<file path="config.mk">
export PLATFORM = ihp-sg13g2
export DESIGN_NAME = pit
export DESIGN_NICKNAME = d
export VERILOG_FILES = /design/src/rtl/pit.sv
export SDC_FILE = /design/constraint.sdc
export NUM_CORES = 1
export LEC_CHECK = 0
export BUFFER_PORTS_ARGS = -buffer_cell sg13g2_buf_2
export CAP_MARGIN = 40
export CORE_ASPECT_RATIO = 0.7
export CORE_MARGIN = 18
export CORE_UTILIZATION = 55
export CTS_CLUSTER_SIZE = 6
export DETAILED_ROUTE_END_ITERATION = 7
export PLACE_DENSITY = 0.78
export SLEW_MARGIN = 20
export SYNTH_ARGS = -nofsm -noshare
export SYNTH_HDL_FRONTEND = slang
export SYNTH_SLANG_ARGS = --single-unit
</file>
<file path="constraint.sdc">
create_clock -name clk -period 1.25 [get_ports clk]
set_input_delay 0.125 -clock clk [delete_from_list [all_inputs] [get_ports clk]]
set_output_delay 0.125 -clock clk [all_outputs]
set_load 0.01 [all_outputs]
</file>
<file path="src/rtl/pit.sv">
// ---------------------------------------------------------------------------
// pit : 32-bit programmable interval timer.
//
// A period register, a down-counter and an interrupt flop. State advances
// only on clk edges qualified by clk_en ("ticks"). Writing a non-zero period
// N makes interrupt pulse for one tick every N ticks. N=1 keeps it high
// continuously, and N=0 disables the timer. A write restarts the count
// immediately. Reset clears everything and leaves the timer disabled.
// ---------------------------------------------------------------------------
module pit (
   input  logic        clk,
   input  logic        clk_en,
   input  logic        we,
   input  logic [31:0] wdata,
   output logic        interrupt,
   input  logic        rst
);

   logic [31:0] r_period;
   logic [31:0] r_counter;
   logic        r_interrupt;

   logic [31:0] w_period_nxt;
   logic [31:0] w_counter_nxt;
   logic        w_interrupt_nxt;
   logic        w_disabled;
   logic        w_expire;

   assign w_disabled = (r_period == 32'd0);
   // counter<=1 also covers a stray 0 count, so there is never a borrow past 0
   assign w_expire   = (r_counter <= 32'd1);

   // Next-state selection for one enabled tick: write > disabled > expiry > count
   always_comb begin
      w_period_nxt    = r_period;
      w_counter_nxt   = r_counter;
      w_interrupt_nxt = 1'b0;
      if (we) begin
         w_period_nxt    = wdata;
         w_counter_nxt   = wdata;
         w_interrupt_nxt = 1'b0;
      end else if (w_disabled) begin
         w_period_nxt    = r_period;
         w_counter_nxt   = r_counter;
         w_interrupt_nxt = 1'b0;
      end else if (w_expire) begin
         w_period_nxt    = r_period;
         w_counter_nxt   = r_period;
         w_interrupt_nxt = 1'b1;
      end else begin
         w_period_nxt    = r_period;
         w_counter_nxt   = r_counter - 32'd1;
         w_interrupt_nxt = 1'b0;
      end
   end

   // Timer state: synchronous reset first, then update only on enabled ticks
   always_ff @(posedge clk) begin
      if (rst) begin
         r_period    <= 32'd0;
         r_counter   <= 32'd0;
         r_interrupt <= 1'b0;
      end else if (clk_en) begin
         r_period    <= w_period_nxt;
         r_counter   <= w_counter_nxt;
         r_interrupt <= w_interrupt_nxt;
      end else begin
         r_period    <= r_period;
         r_counter   <= r_counter;
         r_interrupt <= r_interrupt;
      end
   end

   assign interrupt = r_interrupt;

endmodule

</file>
<file path="ihp-sg13g2_excerpts/config.mk">
# From ihp-sg13g2/config.mk (excerpt)
# A value set with ?= is a default, which the design's own settings replace.
export DONT_USE_CELLS += \
sg13g2_lgcp_1 \
sg13g2_sighold \
sg13g2_slgcp_1 \
sg13g2_dfrbp_2
export CORE_MARGIN ?= 17.5
export PLACE_DENSITY ?= 0.65
export MIN_ROUTING_LAYER    ?= Metal2
export MAX_ROUTING_LAYER    ?= Metal5
</file>
<file path="ihp-sg13g2_excerpts/tech.lef">
# From ihp-sg13g2/lef/sg13g2_tech.lef (excerpt)
LAYER Metal2
  TYPE ROUTING ;
  DIRECTION VERTICAL ;
  PITCH 0.48 ;
  WIDTH 0.20 ;
END Metal2
LAYER Metal3
  TYPE ROUTING ;
  DIRECTION HORIZONTAL ;
  PITCH 0.42 ;
  WIDTH 0.20 ;
END Metal3
LAYER Metal4
  TYPE ROUTING ;
  DIRECTION VERTICAL ;
  PITCH 0.48 ;
  WIDTH 0.20 ;
END Metal4
LAYER Metal5
  TYPE ROUTING ;
  DIRECTION HORIZONTAL ;
  PITCH 0.42 ;
  WIDTH 0.20 ;
END Metal5
# From ihp-sg13g2/lef/sg13g2_stdcell.lef (excerpt)
SITE CoreSite
  CLASS CORE ;
  SIZE 0.48 BY 3.78 ;
END CoreSite
</file>
<file path="ihp-sg13g2_excerpts/setRC.tcl">
# From ihp-sg13g2/setRC.tcl (excerpt)
# Resistance in kohm and capacitance in pF, per um of wire. Final timing uses extracted values instead.
set_layer_rc -layer Metal2 -resistance 2.53519E-03 -capacitance 1.69121E-04
set_layer_rc -layer Metal3 -resistance 1.54329E-03 -capacitance 1.82832E-04
set_layer_rc -layer Metal4 -resistance 6.31424E-04 -capacitance 1.66454E-04
set_layer_rc -layer Metal5 -resistance 6.84051E-04 -capacitance 8.57431E-05
set_wire_rc -signal -resistance 2.07259E-03 -capacitance 1.73072E-04
set_wire_rc -clock -resistance 2.48603E-03 -capacitance 1.44812E-04
</file>
<file path="ihp-sg13g2_excerpts/cells.lib">
/* Parts of the Liberty data used for synthesis and timing (excerpt, values as in the source).
   Cells: for some kinds of gate, the type with the most instances after synthesis (run 1). Some
   cells of the worst setup path after synthesis (run 1) are included. Delay tables are given for
   some arcs of that path. Further tables are examples, with their first few index points only.
   Everything else is left out. */
/* ihp-sg13g2/lib/sg13g2_stdcell_typ_1p20V_25C.lib */
library (sg13g2_stdcell_typ_1p20V_25C) {
  delay_model : table_lookup;
  capacitive_load_unit (1,pf);
  leakage_power_unit : "1pW";
  time_unit : "1ns";
  voltage_unit : "1V";
  nom_temperature : 25;
  nom_voltage : 1.2;
  operating_conditions (sg13g2_stdcell_typ_1p20V_25C) {
    process : 1;
    temperature : 25;
    voltage : 1.2;
  }
  lu_table_template (TIMING_DELAY_7x7ds1) {
    variable_1 : input_net_transition;
    variable_2 : total_output_net_capacitance;
  }
  power_lut_template (passive_POWER_7x1ds1) {
    variable_1 : input_transition_time;
  }
  cell (sg13g2_a21oi_1) {
    area : 9.072;
    cell_leakage_power : 114.477;
    pin (Y) {
      direction : "output";
      function : "!((A1*A2)+B1)";
    }
    pin (A1) {
      direction : "input";
      capacitance : 0.00301392;
    }
    pin (A2) {
      direction : "input";
      capacitance : 0.00304949;
    }
    pin (B1) {
      direction : "input";
      capacitance : 0.00287829;
    }
  }
  cell (sg13g2_a21oi_2) {
    area : 14.5152;
    pin (Y) {
      direction : "output";
      function : "!((A1*A2)+B1)";
      timing () {
        related_pin : "A1";
        timing_sense : negative_unate;
        timing_type : combinational;
        cell_fall (TIMING_DELAY_7x7ds1) {
          index_1 ("0.0186, 0.0966, 0.174, 0.3294, 0.6408, 1.263, 2.5074");
          index_2 ("0.001, 0.0468, 0.078, 0.1296, 0.216, 0.36, 0.6");
          values ( \
            "0.0360945, 0.133629, 0.197825, 0.303535, 0.480483, 0.774502, 1.26474", \
            "0.0637239, 0.17566, 0.240317, 0.346135, 0.522742, 0.817585, 1.30751", \
            "0.0806653, 0.212489, 0.280869, 0.38807, 0.564745, 0.85905, 1.34941", \
            "0.103948, 0.270867, 0.350547, 0.467041, 0.647822, 0.942339, 1.43191", \
            "0.136403, 0.357858, 0.45845, 0.598073, 0.801582, 1.10925, 1.60085", \
            "0.179835, 0.48178, 0.614215, 0.795996, 1.04603, 1.40259, 1.93011", \
            "0.237309, 0.647697, 0.831107, 1.07427, 1.40553, 1.85557, 2.48591" \
          );
        }
      }
    }
    pin (A1) {
      direction : "input";
      capacitance : 0.00581304;
    }
    pin (A2) {
      direction : "input";
      capacitance : 0.00608028;
    }
    pin (B1) {
      direction : "input";
      capacitance : 0.00564011;
    }
  }
  cell (sg13g2_buf_4) {
    area : 14.5152;
    pin (X) {
      direction : "output";
      function : "A";
      timing () {
        related_pin : "A";
        timing_sense : positive_unate;
        timing_type : combinational;
        cell_fall (TIMING_DELAY_7x7ds1) {
          index_1 ("0.0186, 0.0966, 0.174, 0.3294, 0.6408, 1.263, 2.5074");
          index_2 ("0.001, 0.0936, 0.156, 0.2592, 0.432, 0.72, 1.2");
          values ( \
            "0.0624446, 0.126646, 0.162059, 0.219971, 0.3164, 0.47678, 0.744084", \
            "0.0998451, 0.165055, 0.200625, 0.258456, 0.354944, 0.515315, 0.782426", \
            "0.124525, 0.191821, 0.227359, 0.285247, 0.381483, 0.541902, 0.809068", \
            "0.159644, 0.231784, 0.267445, 0.325087, 0.421314, 0.581694, 0.848629", \
            "0.206049, 0.287523, 0.324136, 0.381138, 0.476863, 0.636349, 0.903047", \
            "0.260422, 0.356317, 0.393672, 0.451581, 0.546171, 0.704788, 0.970741", \
            "0.316414, 0.433542, 0.476436, 0.536923, 0.632485, 0.792146, 1.05667" \
          );
        }
      }
    }
    pin (A) {
      direction : "input";
      capacitance : 0.00370215;
    }
  }
  cell (sg13g2_dfrbpq_1) {
    area : 48.9888;
    cell_leakage_power : 510.516;
    pin (Q) {
      direction : "output";
      function : "IQ";
      timing () {
        related_pin : "CLK";
        timing_sense : non_unate;
        timing_type : rising_edge;
        cell_fall (TIMING_DELAY_7x7ds1) {
          index_1 ("0.0186, 0.0966, 0.174, 0.3294, 0.6408, 1.263, 2.5074");
          index_2 ("0.001, 0.0234, 0.039, 0.0648, 0.108, 0.18, 0.3");
          values ( \
            "0.154285, 0.209118, 0.243731, 0.300859, 0.396453, 0.555453, 0.820278", \
            "0.191894, 0.246853, 0.281603, 0.338701, 0.434144, 0.593605, 0.857955", \
            "0.217177, 0.272107, 0.306819, 0.363899, 0.459339, 0.618299, 0.883161", \
            "0.253708, 0.308658, 0.343414, 0.400468, 0.495945, 0.654813, 0.919667", \
            "0.304544, 0.359502, 0.394272, 0.451322, 0.546755, 0.705678, 0.97054", \
            "0.373717, 0.428682, 0.463415, 0.520528, 0.615938, 0.774976, 1.03977", \
            "0.460282, 0.51517, 0.549932, 0.607023, 0.702482, 0.861511, 1.12629" \
          );
        }
      }
    }
    pin (CLK) {
      direction : "input";
      capacitance : 0.00276968;
      internal_power () {
        rise_power (passive_POWER_7x1ds1) {
          index_1 ("0.0186, 0.0966");
          values ( \
            "0.0110468, 0.0106605" \
          );
        }
      }
    }
    pin (D) {
      direction : "input";
      capacitance : 0.00141962;
    }
    pin (RESET_B) {
      direction : "input";
      capacitance : 0.00508666;
    }
    ff (IQ,IQN) {
      clear : "RESET_B'";
      clocked_on : "CLK";
      next_state : "D";
    }
  }
  cell (sg13g2_nand2_1) {
    area : 7.2576;
    cell_leakage_power : 81.2456;
    pin (Y) {
      direction : "output";
      function : "!(A*B)";
    }
    pin (A) {
      direction : "input";
      capacitance : 0.00288593;
    }
    pin (B) {
      direction : "input";
      capacitance : 0.00297812;
    }
  }
}
</file>
# The excerpt's cells in the synthesized netlist (run 1)
# cell n total_area_um2
set synth_cells_by_type {}
lappend synth_cells_by_type {nand2_1 86 624.2}
lappend synth_cells_by_type {a21oi_1 76 689.5}
lappend synth_cells_by_type {dfrbpq_1 65 3184.3}
lappend synth_cells_by_type {a21oi_2 6 87.1}
lappend synth_cells_by_type {buf_4 2 29.0}
lappend synth_cells_by_type {{other types (31)} 299 3069.8}
lappend synth_cells_by_type {total 534 7683.8}

# Slew, load and delay along the worst setup path after synthesis (run 1)
# OpenSTA, ideal clock, no wires.
dict set report synth_launch {
  kind {register to register}
  launch_clock_arrival_ns 0.0000
}
# cell arc edge_in_out in_slew_ns fanout load_cap_pF cell_delay_ns t_out_ns
set synth_path_arcs {}
lappend synth_path_arcs {dfrbpq_1 {CLK -> Q} {rise -> fall} 0.0000 5 0.0168 0.1840 0.1840}
lappend synth_path_arcs {or4_1 {A -> X} {fall -> fall} 0.0599 3 0.0111 0.2394 0.4234}
lappend synth_path_arcs {or3_1 {C -> X} {fall -> fall} 0.0679 1 0.0036 0.1393 0.5627}
lappend synth_path_arcs {buf_4 {A -> X} {fall -> fall} 0.0362 5 0.0194 0.0837 0.6464}
lappend synth_path_arcs {nor4_2 {A -> Y} {fall -> rise} 0.0303 1 0.0087 0.1613 0.8077}
lappend synth_path_arcs {buf_8 {A -> X} {rise -> rise} 0.1376 8 0.0472 0.1254 0.9331}
lappend synth_path_arcs {buf_16 {A -> X} {rise -> rise} 0.0416 10 0.0410 0.0750 1.0081}
lappend synth_path_arcs {mux2_1 {S -> X} {rise -> fall} 0.0252 1 0.0055 0.1546 1.1627}
lappend synth_path_arcs {nand2_2 {B -> Y} {fall -> rise} 0.0428 1 0.0058 0.0396 1.2023}
lappend synth_path_arcs {a21oi_2 {A1 -> Y} {rise -> fall} 0.0325 1 0.0014 0.0420 1.2442}
dict set report synth_capture {
  t_arrival_ns 1.2442
  required_ns 1.1272
  path_slack_ns -0.1171
}

==> results of run 1 <==
worst max-delay path, stage by stage (launching register included):
cell and delay, ps:
dfrbpq_1 190, nor4_2 150, buf_2 110, nand4_1 130, buf_2 120, buf_2 80
nor3_2 140, nor2_2 160, buf_8 120, o21ai_1 120, a21oi_2 60
cell usage after synthesis (all sizes together) (3+ instances only):
master / instances / area, sq um
and2: 3 / 27.2
nand4: 9 / 98.0
nor3: 16 / 174
a22oi: 5 / 54.2
xor2: 5 / 72.6
a21oi: 82 / 777
or2: 6 / 54.4
or3: 6 / 76.2
nor4: 21 / 294
nor2b: 4 / 36.3
nand2: 92 / 689
dfrbpq: 65 / 3180
inv: 20 / 109
o21ai: 48 / 435
a221oi: 7 / 102
nor2: 32 / 236
xnor2: 6 / 87.1
buf: 43 / 494
nand2b: 28 / 254
and3: 3 / 38.1
mux2: 7 / 127
nand3: 18 / 163
flip-flops by register name (all words and copies together), names as in the netlist:
signal / count
interrupt: 1
r_period: 32
r_counter: 32
kinds of logic after synthesis:
family / Yosys count / synth area share, %
AOI/OAI and AO/OA: 144 / 18.1
DFF: 65 / 41.4
muxes: 7 / 1.65
xor gates and xnor gates: 11 / 2.08
and+or+nand+nor: 243 / 28.8
buffers and inverters: 63 / 7.84
other: 1 / 0.0945
final timing paths:
kind                              from                   endpoint  slack, ps  cells past startpoint
max          r_period[10]$_SDFFE_PP0P_  r_counter[6]$_SDFFE_PP0P_       -250                     10
min reg2reg     interrupt$_SDFFE_PP0P_     interrupt$_SDFFE_PP0P_        340                      2
max reg2reg  r_period[10]$_SDFFE_PP0P_  r_counter[6]$_SDFFE_PP0P_       -250                     10
min                          wdata[15]  r_period[15]$_SDFFE_PP0P_         10                      3
final cells by class:
cell class	count	area, sq um
multi-input combinational	405	4050
sequential	65	3190
fill	530	2730
timing repair buffer	208	1900
clock buffer	17	749
tie	65	472
inverter	20	109
clock inverter	15	81.6
routing by layer:
metal	wire, microns	global-route usage, %
Metal5	37	0
Metal4	1780	0.367
Metal3	7860	16.3
Metal2	9900	28.6
power by group through the flow:
| stage | clock (uW) | sequential (uW) | combinational, uW |
|---|---|---|---|
| 6_report | 2750 | 3030 | 999 |
| 5_1_grt | 2880 | 3040 | 1080 |
| 2_1_floorplan | 0 | 3050 | 558 |
| 4_1_cts | 2780 | 3030 | 922 |
| 3_5_place_dp | 0 | 3050 | 865 |
| 3_3_place_gp | 0 | 3040 | 838 |
what timing repair did:
| item | in CTS | in global routing |
|---|---|---|
| pin swaps | 26 | 21 |
| resized for setup | 35 | 16 |
| endpoints found under the setup margin | 33 | 33 |
| hold buffers | 1 | 2 |
| setup buffers | 13 | 7 |
| hold endpoints to repair | 1 | 2 |
stage by stage:
step                power, uW  hold WS, ps  TNS (ps)  worst slack (ps)
CTS                      6730        0.486     -4870              -196
global route             7010         2.12     -8900              -322
global placement         3880          303     -6150              -258
floorplan                3610          231     -1130             -85.8
finish                   6780         13.6     -6380              -248
detailed placement       3910          305     -7770              -316
==> results.md, run 1 <==
* Outcome: complete, but fails checks
* Violated checks: max-fanout violations, negative setup slack
* Setup Skew at 3.89 ps
* Synth Register Bits at 65
* Relative slew slack at 89.8%
* Sink Count at 65
* Area grow syn2layout at 37.4%
* Switch share at 21.1%
* CTS buffer count at 17
* Worst skew pair latency at approximately 290 ps
* YS warnings at 1
* Site Rows at 25
* Initial DRC count at 461
* Clock power frac at 40.5%
* Worst min path class: input port to register
* ANT nets after route at 0
* Full die area at 0.0239 sq mm
* Number of diodes at 0
* # H-tree levels at 4
* Ratio of final minimum period to clock period at 120%
* Final-report hold violation count at 0
* Total internal power at about 5400 uW
* Final setup viols at 33
* Logic pwr share at 14.7%
* Final WL at roughly 20000 microns
* Most frequent cells in the layout: buf_1, nand2_1, a21oi_1, tiehi, dfrbpq_1
* First-pass GRT wire length at 29900 microns
* Detailed-route wire length per cell at 24.6 microns
* Cells after synthesis at between 500 and 600
* Worst-path clk slew at 30 ps
* Non-Filler Instances at ~800
* Total gr overflow at 0
* Fmax at 0.667 GHz
* Seq/Total Area, Yosys at 41.4%
* Final GP Congestion at 0.507
* Share of layout cells above drive strength 1 at 18.4%
* Core area at around 0.013 sq mm
* Final WS setup at -248 ps
* Initial antenna violation count at 0
* CP endpoint kind: register
* All-Layer GR Usage at a little over a tenth
* Crit path time final at between 1000 and 1500 ps
* Count of cell types in the netlist at 36
* Data required, critical path at 1420 ps
* DR vias at approximately 4.8k
* Maxcap violations at 0
* # IOs at 37
* RSZ-0062 raised after global routing: yes
* Vias in the first global route at 4666
* Reg power frac at 44.7%
* Worst Tran Pin Value at 256 ps
* CP max FO at 4
* Vias/cell at 6.09
* Synthesized area per cell at approximately 14 sq um
* DP Area at 0.00922 sq mm
* Peak VDD IR at approximately 20 mV
* CTS tree: done
* Initial core utilization at between 50% and 60%
* Router iterations before antenna repair at 5
* TAP cells at 0
* Die width at 177 microns
* Power density over the cells at 642 mW/mm^2
* Finished Core Util at roughly four fifths
* Nets@finish at 818
* Final Max Tran Viols at 0
* Arrival time worst endpoint at 1660 ps
* Mapped Area at 0.00768 sq mm
* Detailed-placement wirelength estimate at between 10000 and 15000 microns
* P_sw at 1430 uW
* Commonest non-fill, non-tap cell in the layout: buf_1
* Final Cell Area at 0.0106 sq mm
* DRC Markers at 0
* Input/output buffers at 36
* Inst Count DP at between 700 and 800
* Pleak at 0.252 uW
* Die height at 135 microns
* CTS Buffer Depth at 2
* Crit start category: register
* Max-fanout violation count at 1
* Largest net degree at the start of global routing at 17
* Crit path kind: register to register
* Synth Flop Type: dfrbpq_1
* Clock Tree Root: buf_8
(Power assumes the default switching activity.)
==> run 2: changes to the inputs <==
--- a/config.mk
+++ b/config.mk
@@ -7,7 +7,7 @@
 export LEC_CHECK = 0
 export BUFFER_PORTS_ARGS = -buffer_cell sg13g2_buf_2
 export CAP_MARGIN = 40
-export CORE_ASPECT_RATIO = 0.7
+export CORE_ASPECT_RATIO = 1.75
 export CORE_MARGIN = 18
 export CORE_UTILIZATION = 55
 export CTS_CLUSTER_SIZE = 6
==> run 2 against run 1 <==
Net effect: the run still ends with max-fanout violations, negative setup slack unresolved; worst setup slack improved by 35 ps; core utilization is 0.085 points higher; fmax is 2.4% higher; sequential share of layout area fell by 1.1 points; non-clock buffer count increased by 17; first-iteration DRC count rose by 14%; critical endpoint is now r_counter[18]$_SDFFE_PP0P_; worst hold slack hardly changed.
==> results.md, run 2 (synthesis results as in run 1) <==
* Pre-CTS setup slack at -255 ps
* Sink Count at 65
* Detailed-route wire length per cell at 25.0 microns
* TAP cells at 0
* Violated checks: max-fanout violations, negative setup slack
* Outcome: complete, but fails checks
* Die height at 192 microns
* Largest net degree at the start of global routing at 17
* Core area at 0.0138 sq mm
* RSZ-0062 raised after global routing: yes
* Critical path's slowest cell: dfrbpq_2
* Input/output buffers at 36
* Max-fanout violation count at 1
* CTS buffer count at 17
* Data required, critical path at approximately 1400 ps
* Vias in the first global route at between 4k and 5k
* Reg power frac at 44.0%
* Commonest non-fill, non-tap cell in the layout: buf_1
* Switch share at 21.3%
* Final-report hold violation count at 0
* ANT nets after route at 0
* Die width at 125 microns
* DRC Markers at 0
* Maxcap violations at 0
* CTS tree: done
* Worst path bufs/invs at 4
* Final WS setup at -213 ps
* Power density over the cells at 629 mW/mm^2
* Clock power frac at 40.0%
* Crit path time final at 1460 ps
* Hold WS at 13.5 ps
* All-Layer GR Usage at 11.1%
* # IOs at 37
* P_sw at 1470 uW
* Worst skew pair latency at roughly 300 ps
* Fillers at 547
* Area grow syn2layout at 42.5%
* Worst Tran Pin Value at 300 ps
* CTS Buffer Depth at 2
* Detailed-placement wirelength estimate at around 14000 microns
* Initial DRC count at 526
* First-pass GRT wire length at approximately 30000 microns
* Router iterations before antenna repair at 4
* Initial core utilization at 55.8%
* Number of diodes at 0
* Worst-path clk slew at 30 ps
* Worst path max stage delay at 190 ps
* Final Max Tran Viols at 0
* CP max FO at 7
* Logic pwr share at 15.9%
* DR vias at approximately 5.0k
* Most frequent cells in the layout: buf_1, nand2_1, a21oi_1, tiehi
* Initial antenna violation count at 0
* Relative slew slack at 88.0%
* Clock Tree Root: buf_8
* # H-tree levels at 4
* Final setup viols at 33
* Total gr overflow at 0
* Setup Skew at 7.48 ps
* Ratio of final minimum period to clock period at 117%
* CP endpoint kind: register
* CP Cell Sequence: nor4_2, nand4_1, buf_2, nor4_2, buf_4, buf_2, buf_8, a22oi_1, o21ai_1, a21oi_1
* Arrival time worst endpoint at 1630 ps
* CP delay by family, top: simple AND/OR/NAND/NOR gates
* Worst min path class: input port to register
* Crit start category: register
* Total internal power at 5420 uW
* Vias/cell at 6.17
* Final GP Congestion at 0.506
* Nets@finish at 835
* Peak VDD IR at 6.68 mV
* Share of layout cells above drive strength 1 at 20.8%
* Pleak at 0.266 uW
* Crit path kind: register to register
* Full die area at roughly 0.024 sq mm
* Final WL at between 20000 and 25000 microns
* Fmax at 0.684 GHz
* Site Rows at 41
## run 2: final timing paths
| path | startpoint | end | slack (ps) | cells after the start |
|---|---|---|---|---|
| setup / recovery | r_counter[11]$_SDFFE_PP0P_ | r_counter[18]$_SDFFE_PP0P_ | -210 | 10 |
| hold / removal | wdata[27] | r_period[27]$_SDFFE_PP0P_ | 10 | 3 |
| setup reg to reg | r_counter[11]$_SDFFE_PP0P_ | r_counter[18]$_SDFFE_PP0P_ | -210 | 10 |
| hold reg to reg | r_counter[28]$_SDFFE_PP0P_ | r_counter[28]$_SDFFE_PP0P_ | 310 | 2 |
## run 2: cell type report
class | count | area, sq um | area share (%)
clock buffers | 17 | 749 | 6.85
clock inverters | 15 | 81.6 | 0.746
inverters | 20 | 109 | 0.995
multi-input cells | 405 | 4120 | 37.6
flip-flops and latches | 65 | 3190 | 29.2
tie cells | 65 | 472 | 4.31
repair buffers | 225 | 2220 | 20.3
## run 2: timing repair
| action | in CTS | in global routing |
|---|---|---|
| setup endpoints to repair | 33 | 33 |
| endpoints found under the hold margin | 9 | 5 |
| setup buffers | 17 | 7 |
| resized for setup | 49 | 37 |
| hold buffers | 9 | 5 |
| pin swaps | 38 | 28 |
## run 2: tightest hold or removal path: stages
cell	delay, ps
buf_2	60
nand2_1	30
a21oi_1	50
## run 2: metrics by stage
step	area [sq um]	total power, uW	setup TNS, ps	utilization (%)	instances
5_1_grt	10900	7100	-7660	79.5	812
2_1_floorplan	8150	3610	-1130	-	598
6_report	10900	6890	-4880	79.5	812
3_3_place_gp	9200	3880	-6190	66.9	743
4_1_cts	10500	6770	-3120	76.5	800
3_5_place_dp	9200	3910	-6750	66.9	743
## run 2: power groups by stage
stage / logic, uW / registers (uW) / clock network, uW
final: 1100 / 3030 / 2760
after global routing: 1190 / 3040 / 2870
after CTS: 968 / 3030 / 2780
after detailed placement: 866 / 3050 / 0
after global placement: 841 / 3040 / 0
after floorplan: 558 / 3050 / 0
## run 2: layer usage
layer	vias up	GRT usage [%]	wire, microns
Metal1	2380	-	-
Metal2	2274	31.7	10500
Metal3	349	14.0	7170
Metal4	5	1.18	2570
Metal5	-	0	10
==> run 3: changes to the inputs <==
==> constraint.sdc (replaced) <==
create_clock -name clk -period 1.25 [get_ports clk]
set_input_delay 0.25 -clock clk [delete_from_list [all_inputs] [get_ports clk]]
set_output_delay 0.25 -clock clk [all_outputs]
set_load 0.01 [all_outputs]
==> run 3 against run 2 <==
Net effect: the flow still finishes with violations (max-fanout violations, negative setup slack); total power down 1.6%; sequential share of layout area grew 1.1 points; core utilization is 2.8 points lower; first-iteration DRC count fell by 16%; final cell count is 2.3% lower; worst setup slack lost 4.3 ps; largest cell class unchanged; highest routed layer unchanged.
==> results.md, run 3 (synthesis results as in run 1) <==
* Violated checks: max-fanout violations, negative setup slack
* CTS Buffer Depth at 2
* RSZ-0062 raised after global routing: yes
* Detailed-placement wirelength estimate at between 10000 and 15000 microns
* DP Area at between 0.009 and 0.01 sq mm
* Detailed-route wire length per cell at 23.3 microns
* Router iterations before antenna repair at 5
* CTS buffer count at 17
* Worst Tran Pin Value at 297 ps
* Arrival time worst endpoint at 1640 ps
* Maxcap violations at 0
* Pre-CTS setup slack at -319 ps
* Crit path time final at around 1500 ps
* Initial antenna violation count at 0
* Worst-path clk slew at about 30 ps
* Initial core utilization at 55.8%
* Area grow syn2layout at 37.4%
* Die height at 192 microns
* Largest net degree at the start of global routing at 17
* Ratio of final minimum period to clock period at 117%
* Number of diodes at 0
* Final WS setup at -217 ps
* Setup TNS at -5200 ps
* Vias/cell at between 6 and 7
* Max-fanout violation count at 1
* Most frequent cells in the layout: buf_1, nand2_1, a21oi_1, tiehi, dfrbpq_1
* Final setup viols at 33
* TAP cells at 0
* Initial DRC count at 444
* Peak VDD IR at between 6 and 7 mV
* Power, Total at between 6000 and 7000 uW
* Input/output buffers at 36
* Commonest non-fill, non-tap cell in the layout: buf_1
* Inst Count DP at about 740
* Share of layout cells above drive strength 1 at a little under a fifth
* Pleak at 0.273 uW
* Data required, critical path at about 1400 ps
* Die width at 125 microns
* Crit path kind: register to register
* Power density over the cells at 642 mW/mm^2
* Hold bufs inserted after CTS at 0
* Fmax at between 0.6 and 0.7 GHz
* Final-report hold violation count at 0
* Total gr overflow at 0
* Vias in the first global route at between 4k and 5k
* Clock Tree Root: buf_8
* Non-Filler Instances at 793
* Final Cell Area at 0.0106 sq mm
* Setup Skew at 4.65 ps
* # IOs at 37
* Final WL at 18500 microns
* CP max FO at 4
* Final GP Congestion at 0.504
* # H-tree levels at 4
* Outcome: complete, but fails checks
* Full die area at 0.0241 sq mm
* Relative slew slack at 88.2%
* Worst min path class: input port to register
* CP endpoint kind: register
* Final Max Tran Viols at 0
* DR vias at 4765
* Nets@finish at 816
* Sink Count at 65
* Site Rows at 41
* First-pass GRT wire length at 28500 microns
* DRC Markers at 0
* CTS tree: done
* Worst skew pair latency at about 300 ps
* All-Layer GR Usage at 10.7%
* ANT nets after route at 0
* Crit start category: register
* Core area at 0.0138 sq mm
-- run 3: cell types whose count changed in the layout (fill, tap and decap cells not counted), moves of 3 or more --
cell / before / now
a21oi_1: 66 / 72
nor3_2: 12 / 8
a21oi_2: 16 / 10
nor2_1: 24 / 27
nor2_2: 8 / 5
dlygate4sd3_1: 14 / 0
buf_2: 60 / 57
nor3_1: 4 / 8
-- run 3: metrics by stage --
stage | utilization [%] | hold slack [ps]
4_1_cts | 75.2 | 113
3_3_place_gp | 67.4 | 315
6_report | 76.7 | 131
5_1_grt | 76.7 | 115
2_1_floorplan | - | 270
3_5_place_dp | 67.4 | 322
-- run 3: area by class of cell --
type / instances / area, sq um
Fill cell: 630 / 3210
Inverter: 20 / 109
Clock buffer: 17 / 749
Tie cell: 65 / 472
Sequential cell: 65 / 3190
Clock inverter: 15 / 81.6
Multi-Input combinational cell: 405 / 4020
Timing Repair Buffer: 206 / 1930
-- run 3: per-layer routing --
layer   track usage [%]  wire (microns)  vias to the layer above
Metal1                -               -                     2351
Metal2             32.0           10100                     2133
Metal3             13.2            6590                      273
Metal4            0.197            1810                        8
Metal5                0              17                        -
-- run 3: final timing paths --
| path | start | cells after the start | to | slack (ps) |
|---|---|---|---|---|
| worst max register to register | r_counter[19]$_SDFFE_PP0P_ | 8 | r_counter[8]$_SDFFE_PP0P_ | -220 |
| worst min register to register | r_counter[22]$_SDFFE_PP0P_ | 2 | r_counter[22]$_SDFFE_PP0P_ | 340 |
| worst min-delay path | wdata[21] | 3 | r_period[21]$_SDFFE_PP0P_ | 130 |
| worst max-delay path | r_counter[19]$_SDFFE_PP0P_ | 8 | r_counter[8]$_SDFFE_PP0P_ | -220 |
-- run 3: where the power goes --
group / switching (uW) / internal [uW] / total, uW
Clock: 794 / 1950 / 2740
Sequential: 50.6 / 2980 / 3030
Combinational: 555 / 450 / 1010
Total: 1400 / 5380 / 6780
-- run 3: timing repair --
item	CTS	global route
setup buffers	10	7
gates resized for setup	28	28
pin swaps	27	20
endpoints found under the setup margin	33	33
-- run 3: worst max-delay path, stage by stage (launching register included) --
cell	delay, ps
dfrbpq_1	180
or4_1	230
or3_1	200
nor4_2	200
buf_2	160
buf_2	100
mux2_1	180
nand2_2	50
a21oi_2	50
